<file path="src/rtl/window_fp_pkg.sv">
// Shared constants and the exact unsigned-integer to fp32 converter for the 7x7 window feeder.
package window_fp_pkg;

   localparam int unsigned KSIZE  = 7;
   localparam int unsigned FP_W   = 32;
   localparam int unsigned LINE_W = KSIZE * FP_W;
   localparam int unsigned CONV_W = 24;

   // Exact for any input up to 24 bits: the whole value fits in the 24-bit significand.
   function automatic logic [FP_W-1:0] u2fp32(input logic [CONV_W-1:0] v);
      logic [CONV_W-1:0] sh;
      logic [FP_W-1:0]   r;
      int                msb;
      msb = 0;
      sh  = '0;
      r   = '0;
      for (int i = 0; i < int'(CONV_W); i++) begin
         if (v[i]) msb = i;
      end
      if (v != '0) begin
         sh = v << (int'(CONV_W) - 1 - msb);
         r  = {1'b0, 8'(127 + msb), sh[CONV_W-2:0]};
      end
      return r;
   endfunction

endpackage

</file>
<file path="src/rtl/line_buffer_ram.sv">
// One image row of pixels; combinational read and registered write at the same address (read-before-write).
module line_buffer_ram #(
   parameter int unsigned DEPTH = 28,
   parameter int unsigned W     = 8,
   parameter int unsigned AW    = $clog2(DEPTH)
) (
   input  logic          clk,
   input  logic          we,
   input  logic [AW-1:0] addr,
   input  logic [W-1:0]  wdata,
   output logic [W-1:0]  rdata_c
);

   logic [W-1:0] mem [DEPTH];

   always_ff @(posedge clk) begin
      if (we) mem[addr] <= wdata;
   end

   assign rdata_c = mem[addr];

endmodule

</file>
<file path="src/rtl/window_7x7_fp.sv">
// Sliding 7x7 window over a raster pixel stream, emitted as seven rows of fp32 values.
module window_7x7_fp
   import window_fp_pkg::*;
#(
   parameter int unsigned IMG_W = 28,
   parameter int unsigned IMG_H = 28,
   parameter int unsigned PIX_W = 8
) (
   input  logic              clk,
   input  logic              reset,
   input  logic              de_in,
   input  logic [PIX_W-1:0]  pixel_in,
   output logic              de_out,
   output logic [LINE_W-1:0] line_0_out,
   output logic [LINE_W-1:0] line_1_out,
   output logic [LINE_W-1:0] line_2_out,
   output logic [LINE_W-1:0] line_3_out,
   output logic [LINE_W-1:0] line_4_out,
   output logic [LINE_W-1:0] line_5_out,
   output logic [LINE_W-1:0] line_6_out
);

   localparam int unsigned XW   = $clog2(IMG_W);
   localparam int unsigned YW   = $clog2(IMG_H);
   localparam int unsigned NROW = KSIZE - 1;

   logic [XW-1:0]     x;
   logic [YW-1:0]     y;
   logic              v1;
   logic              accept_c;
   logic [PIX_W-1:0]  lb_rd  [NROW];
   logic [PIX_W-1:0]  col_c  [KSIZE];
   logic [PIX_W-1:0]  win    [KSIZE][KSIZE];
   logic [LINE_W-1:0] fp_c   [KSIZE];
   logic [LINE_W-1:0] line_q [KSIZE];

   assign accept_c = de_in & ~reset;

   // Each buffer takes the row below it, so lb0 always holds the oldest row.
   for (genvar i = 0; i < int'(NROW); i++) begin : g_lb
      logic [PIX_W-1:0] wdata;
      if (i == int'(NROW) - 1) begin : g_top
         assign wdata = pixel_in;
      end else begin : g_mid
         assign wdata = lb_rd[i+1];
      end
      line_buffer_ram #(
         .DEPTH (IMG_W),
         .W     (PIX_W),
         .AW    (XW)
      ) u_lb (
         .clk     (clk),
         .we      (accept_c),
         .addr    (x),
         .wdata   (wdata),
         .rdata_c (lb_rd[i])
      );
   end

   always_comb begin
      for (int r = 0; r < int'(NROW); r++) col_c[r] = lb_rd[r];
      col_c[KSIZE-1] = pixel_in;
   end

   // Raster position and the stage-1 window-valid flag.
   always_ff @(posedge clk) begin
      if (reset) begin
         x  <= '0;
         y  <= '0;
         v1 <= 1'b0;
      end else begin
         v1 <= de_in && (x >= XW'(KSIZE-1)) && (y >= YW'(KSIZE-1));
         if (de_in) begin
            if (x == XW'(IMG_W-1)) begin
               x <= '0;
               y <= (y == YW'(IMG_H-1)) ? '0 : y + YW'(1);
            end else begin
               x <= x + XW'(1);
            end
         end
      end
   end

   always_ff @(posedge clk) begin
      if (reset) begin
         for (int r = 0; r < int'(KSIZE); r++)
            for (int c = 0; c < int'(KSIZE); c++)
               win[r][c] <= '0;
      end else if (de_in) begin
         for (int r = 0; r < int'(KSIZE); r++) begin
            for (int c = 0; c < int'(KSIZE) - 1; c++) win[r][c] <= win[r][c+1];
            win[r][KSIZE-1] <= col_c[r];
         end
      end
   end

   always_comb begin
      for (int r = 0; r < int'(KSIZE); r++) begin
         fp_c[r] = '0;
         for (int c = 0; c < int'(KSIZE); c++)
            fp_c[r][(int'(KSIZE)-1-c)*int'(FP_W) +: FP_W] = u2fp32(CONV_W'(win[r][c]));
      end
   end

   always_ff @(posedge clk) begin
      if (reset) begin
         de_out <= 1'b0;
         for (int r = 0; r < int'(KSIZE); r++) line_q[r] <= '0;
      end else begin
         de_out <= v1;
         if (v1) begin
            for (int r = 0; r < int'(KSIZE); r++) line_q[r] <= fp_c[r];
         end
      end
   end

   assign line_0_out = line_q[0];
   assign line_1_out = line_q[1];
   assign line_2_out = line_q[2];
   assign line_3_out = line_q[3];
   assign line_4_out = line_q[4];
   assign line_5_out = line_q[5];
   assign line_6_out = line_q[6];

endmodule

</file>
<file path="config.mk">
export PLATFORM = ihp-sg13g2
export DESIGN_NAME = window_7x7_fp
export DESIGN_NICKNAME = d
export VERILOG_FILES = /design/src/rtl/window_fp_pkg.sv /design/src/rtl/line_buffer_ram.sv /design/src/rtl/window_7x7_fp.sv
export SDC_FILE = /design/constraint.sdc
export NUM_CORES = 2
export LEC_CHECK = 0
export BUFFER_PORTS_ARGS = -buffer_cell sg13g2_buf_2
export CAP_MARGIN = 20
export CELL_PAD_IN_SITES_DETAIL_PLACEMENT = 0
export CELL_PAD_IN_SITES_GLOBAL_PLACEMENT = 1
export CORE_ASPECT_RATIO = 0.8
export CORE_MARGIN = 25
export CORE_UTILIZATION = 49
export DETAILED_ROUTE_END_ITERATION = 8
export GPL_TIMING_DRIVEN = 0
export HOLD_SLACK_MARGIN = 0.15
export PLACE_DENSITY = 0.95
export SLEW_MARGIN = 20
export SYNTH_ARGS = -nofsm -noshare
export SYNTH_HDL_FRONTEND = slang
export SYNTH_SLANG_ARGS = --single-unit
</file>
<file path="constraint.sdc">
create_clock -name clk -period 3.05 [get_ports clk]
set_input_delay 0.61 -clock clk [delete_from_list [all_inputs] [get_ports clk]]
set_output_delay 0.61 -clock clk [all_outputs]
set_load 0.05 [all_outputs]
</file>
==> results.md <==
* Yosys warns at 1
* Vias per cell at 6.27
* Initial DRT Pass Iterations at 6
* Fmax at roughly 320 MHz
* Net Sw Power at around 18 mW
* Global placer's final weighted congestion at 0.652
* Pwr Density at approximately 300 nW/µm²
* Util after Layout at 61.2%
* Die ar. at 532000 µm²
* Pins Over Slew Limit at 0
* Maximum VDD drop at between 0.015 and 0.02 V
* Most frequent cells after synthesis: nand2_1 (2389), dfrbpq_1 (2341), o21ai_1 (1812)
* Die Ht at between 600 and 700 µm
* Top routing layer in use: Metal5
* Worst Skew at between 0.02 and 0.03 ns
* FP Rows at 160
* Metal3 wire length at about 390000 µm
* Core Region at around 460000 µm²
* Internal power at about 65 mW
* CP Capture Type: flip-flop
* Syn Area/Cell at around 17 µm²
* Antenna Nets Post-Route at 0
* Clock Latency Late Sink at roughly 0.47 ns
* Total power at between 80 and 90 mW
* # Max-Cap Violations at 0
* Root buffer cell: buf_16
* Slew @ Worst Pin at 0.837 ns
* Crit start category: flip-flop
* Place WS at -1.63 ns
* Max-fanout violation count at 5
* Fraction of layout instances using a drive strength above 1 at 13.5%
* Fin crit period at a little over 3 ns
* #FFs+latches synth at ~2300
* Worst setup margin at -0.0360 ns
* Total CTS buffers at ~370
* # IOs at 1580
* DRT Metal2 WL at approximately 320000 µm
* Switching share of total power at between 20% and 30%
* GRT Overall Usage at a little under a fifth
* Most frequent cell after synthesis: nand2_1
* Post-route cell area at around 280000 µm²
* Unique cell type count in the Yosys netlist at 43
* Hold_sp: g_lb[1].u_lb.mem[17][0]
* CP required at 3.39 ns
* Final count of hold timing violations at 0
* H-tree depth at 6
* Grt ovf at 0
* Crit Path Class: reg -> reg
* Tap Cells at 0
* Hold crit path type: reg -> reg
* Initial core utilization at 49.2%
* Routed WL per cell at roughly 44 µm
* Metal4 WL at 86200 µm
* Starting DRT DRC Count at 11464
* Routed wire length at between 800000 and 900000 µm
* TritonCTS Sinks at 2341
* Post-Synthesis Cells at ~13000
* Post-Syn Area at 226000 µm²
* Slew HR at 66.6%
* Leakage at approximately 13000 nW
* Nets at ~19000
* Status: complete, but fails checks
* IO Port Bufs at approximately 740
* CTS tree: done
* Top-area cell type share of the netlist area at 50.8%
* Failing checks: fanout limit, setup timing
* Area Overhead vs Synth at 24.3%
* Largest net degree at the start of global routing at 9
* Clock Tree Buf Depth at 4
* Seq/Total Area, Yosys at about half
* Clock power share at a little over a third
* Vias at approximately 120k
* Sequential share of power at a little over half
* Hold WS at about 0.28 ns
* Dpl hpwl at a little under 700000 µm
* CP Max Fanout at 8
* Die width at 809 µm
* Gate power share at around an eighth
* Prevailing post-synth register cell: dfrbpq_1
* First-pass GRT wire length at around 1100000 µm
* Drc violations at 0
* Final Cycle Share at 101%
* Number of global-route vias before repair at 109451
* Post-Place Cell Area at 262000 µm²
* Yosys top cell by area: dfrbpq_1
* Reg clk slew, reported paths at 0.02 ns
* Critical path arrival at 3.43 ns
* Final setup viols at 9
* Synth area leaders: dfrbpq_1 (51%), nand2_1 (7.7%), o21ai_1 (7.3%)
* Fillcell total at approximately 23000
* Initial antenna violation count at 8
cell type report:
class / instances / area [µm²] / area share [%]
Inverter: 372 / 2040 / 0.726
Buffer: 2563 / 26500 / 9.45
Clock buffer: 393 / 17800 / 6.35
Timing Repair Buffer: 1624 / 13800 / 4.93
Sequential cell: 2341 / 115000 / 40.9
Antenna cell: 12 / 65.3 / 0.0233
Multi-Input combinational cell: 8133 / 82700 / 29.5
Clock inverter: 2 / 12.7 / 0.00452
Tie cell: 3174 / 23000 / 8.21
registers in the layout, indices dropped and copies added, names as in the netlist, named ones only:
register,count
v1,1
de_out,1
g_lb.u_lb.mem,1344
y,5
x,5
win,392
line_q,588
per-layer routing:
layer   GRT usage, %  up-vias
Metal1             -    53205
Metal2          37.2    54662
Metal3          33.5     7791
Metal4          3.47     1040
Metal5          2.03        -
critical path, cell delays in order, from the launching register on:
cell and delay [ns]:
dfrbpq_1 0.18, buf_8 0.10, buf_16 0.09, buf_8 0.08, buf_2 0.27, mux2_1 0.23
a22oi_1 0.16, nand3_1 0.35, a221oi_1 0.75, buf_2 0.25, buf_8 0.09, buf_8 0.09
buf_16 0.09, buf_1 0.13, o21ai_1 0.08
power groups by stage:
stage / logic, mW / registers (mW) / clock network, mW
after floorplan: 6.53 / 43.6 / 0
after global placement: 9.19 / 43.7 / 0
after detailed placement: 10.2 / 43.7 / 0
after CTS: 10.4 / 43.4 / 28.4
after global routing: 11.3 / 43.4 / 29.5
final: 11.0 / 43.4 / 28.9
cells in the final DEF, fill, tap and decap left out, drive strengths merged:
master,instances
a21oi,965
or2,72
o21ai,1812
inv,374
nor4,74
a21o,162
and2,166
mux4,215
nand2,2402
antennanp,12
dfrbpq,2341
a221oi,64
a22oi,351
and3,14
nand4,11
or4,3
and4,20
nor2b,83
nor3,119
tielo,833
or3,12
xor2,5
nand3,173
xnor2,6
nand2b,291
nor2,498
buf,4580
nand3b,22
tiehi,2341
mux2,593
final timing paths:
check                                 end  slack [ns]  cells past startpoint
hold reg to reg   g_lb[1].u_lb.mem[17][0]        0.28                      2
hold / removal    g_lb[1].u_lb.mem[17][0]        0.28                      2
setup reg to reg  g_lb[4].u_lb.mem[23][4]       -0.04                     14
setup / recovery  g_lb[4].u_lb.mem[23][4]       -0.04                     14
timing repair:
item | 4_1_cts | 5_1_grt
gates resized for setup | 183 | 42
endpoints found under the setup margin | 1100 | 241
cloned | 0 | 0
pin swaps | 26 | 22
setup buffers | 6 | 5
hold buffers | 0 | 0
cells by family after synthesis:
group                     Yosys count  synth area share, %
AOI/OAI and AO/OA                3354                 14.2
xor gates and xnor gates           11               0.0707
buffers and inverters            2935                 12.6
DFF                              2341                 50.8
muxes                             808                 8.39
other                               2              0.00643
and+or+nand+nor                  3960                 13.9
stage by stage:
step | setup TNS [ns] | cells
final | -0.114 | 18614
after CTS | 0 | 18597
after global routing | -0.0256 | 18603
after global placement | 0 | 17319
after detailed placement | -575.01 | 18196
after floorplan | 0 | 16583
No activity file was read; power rests on OpenSTA's default activity.
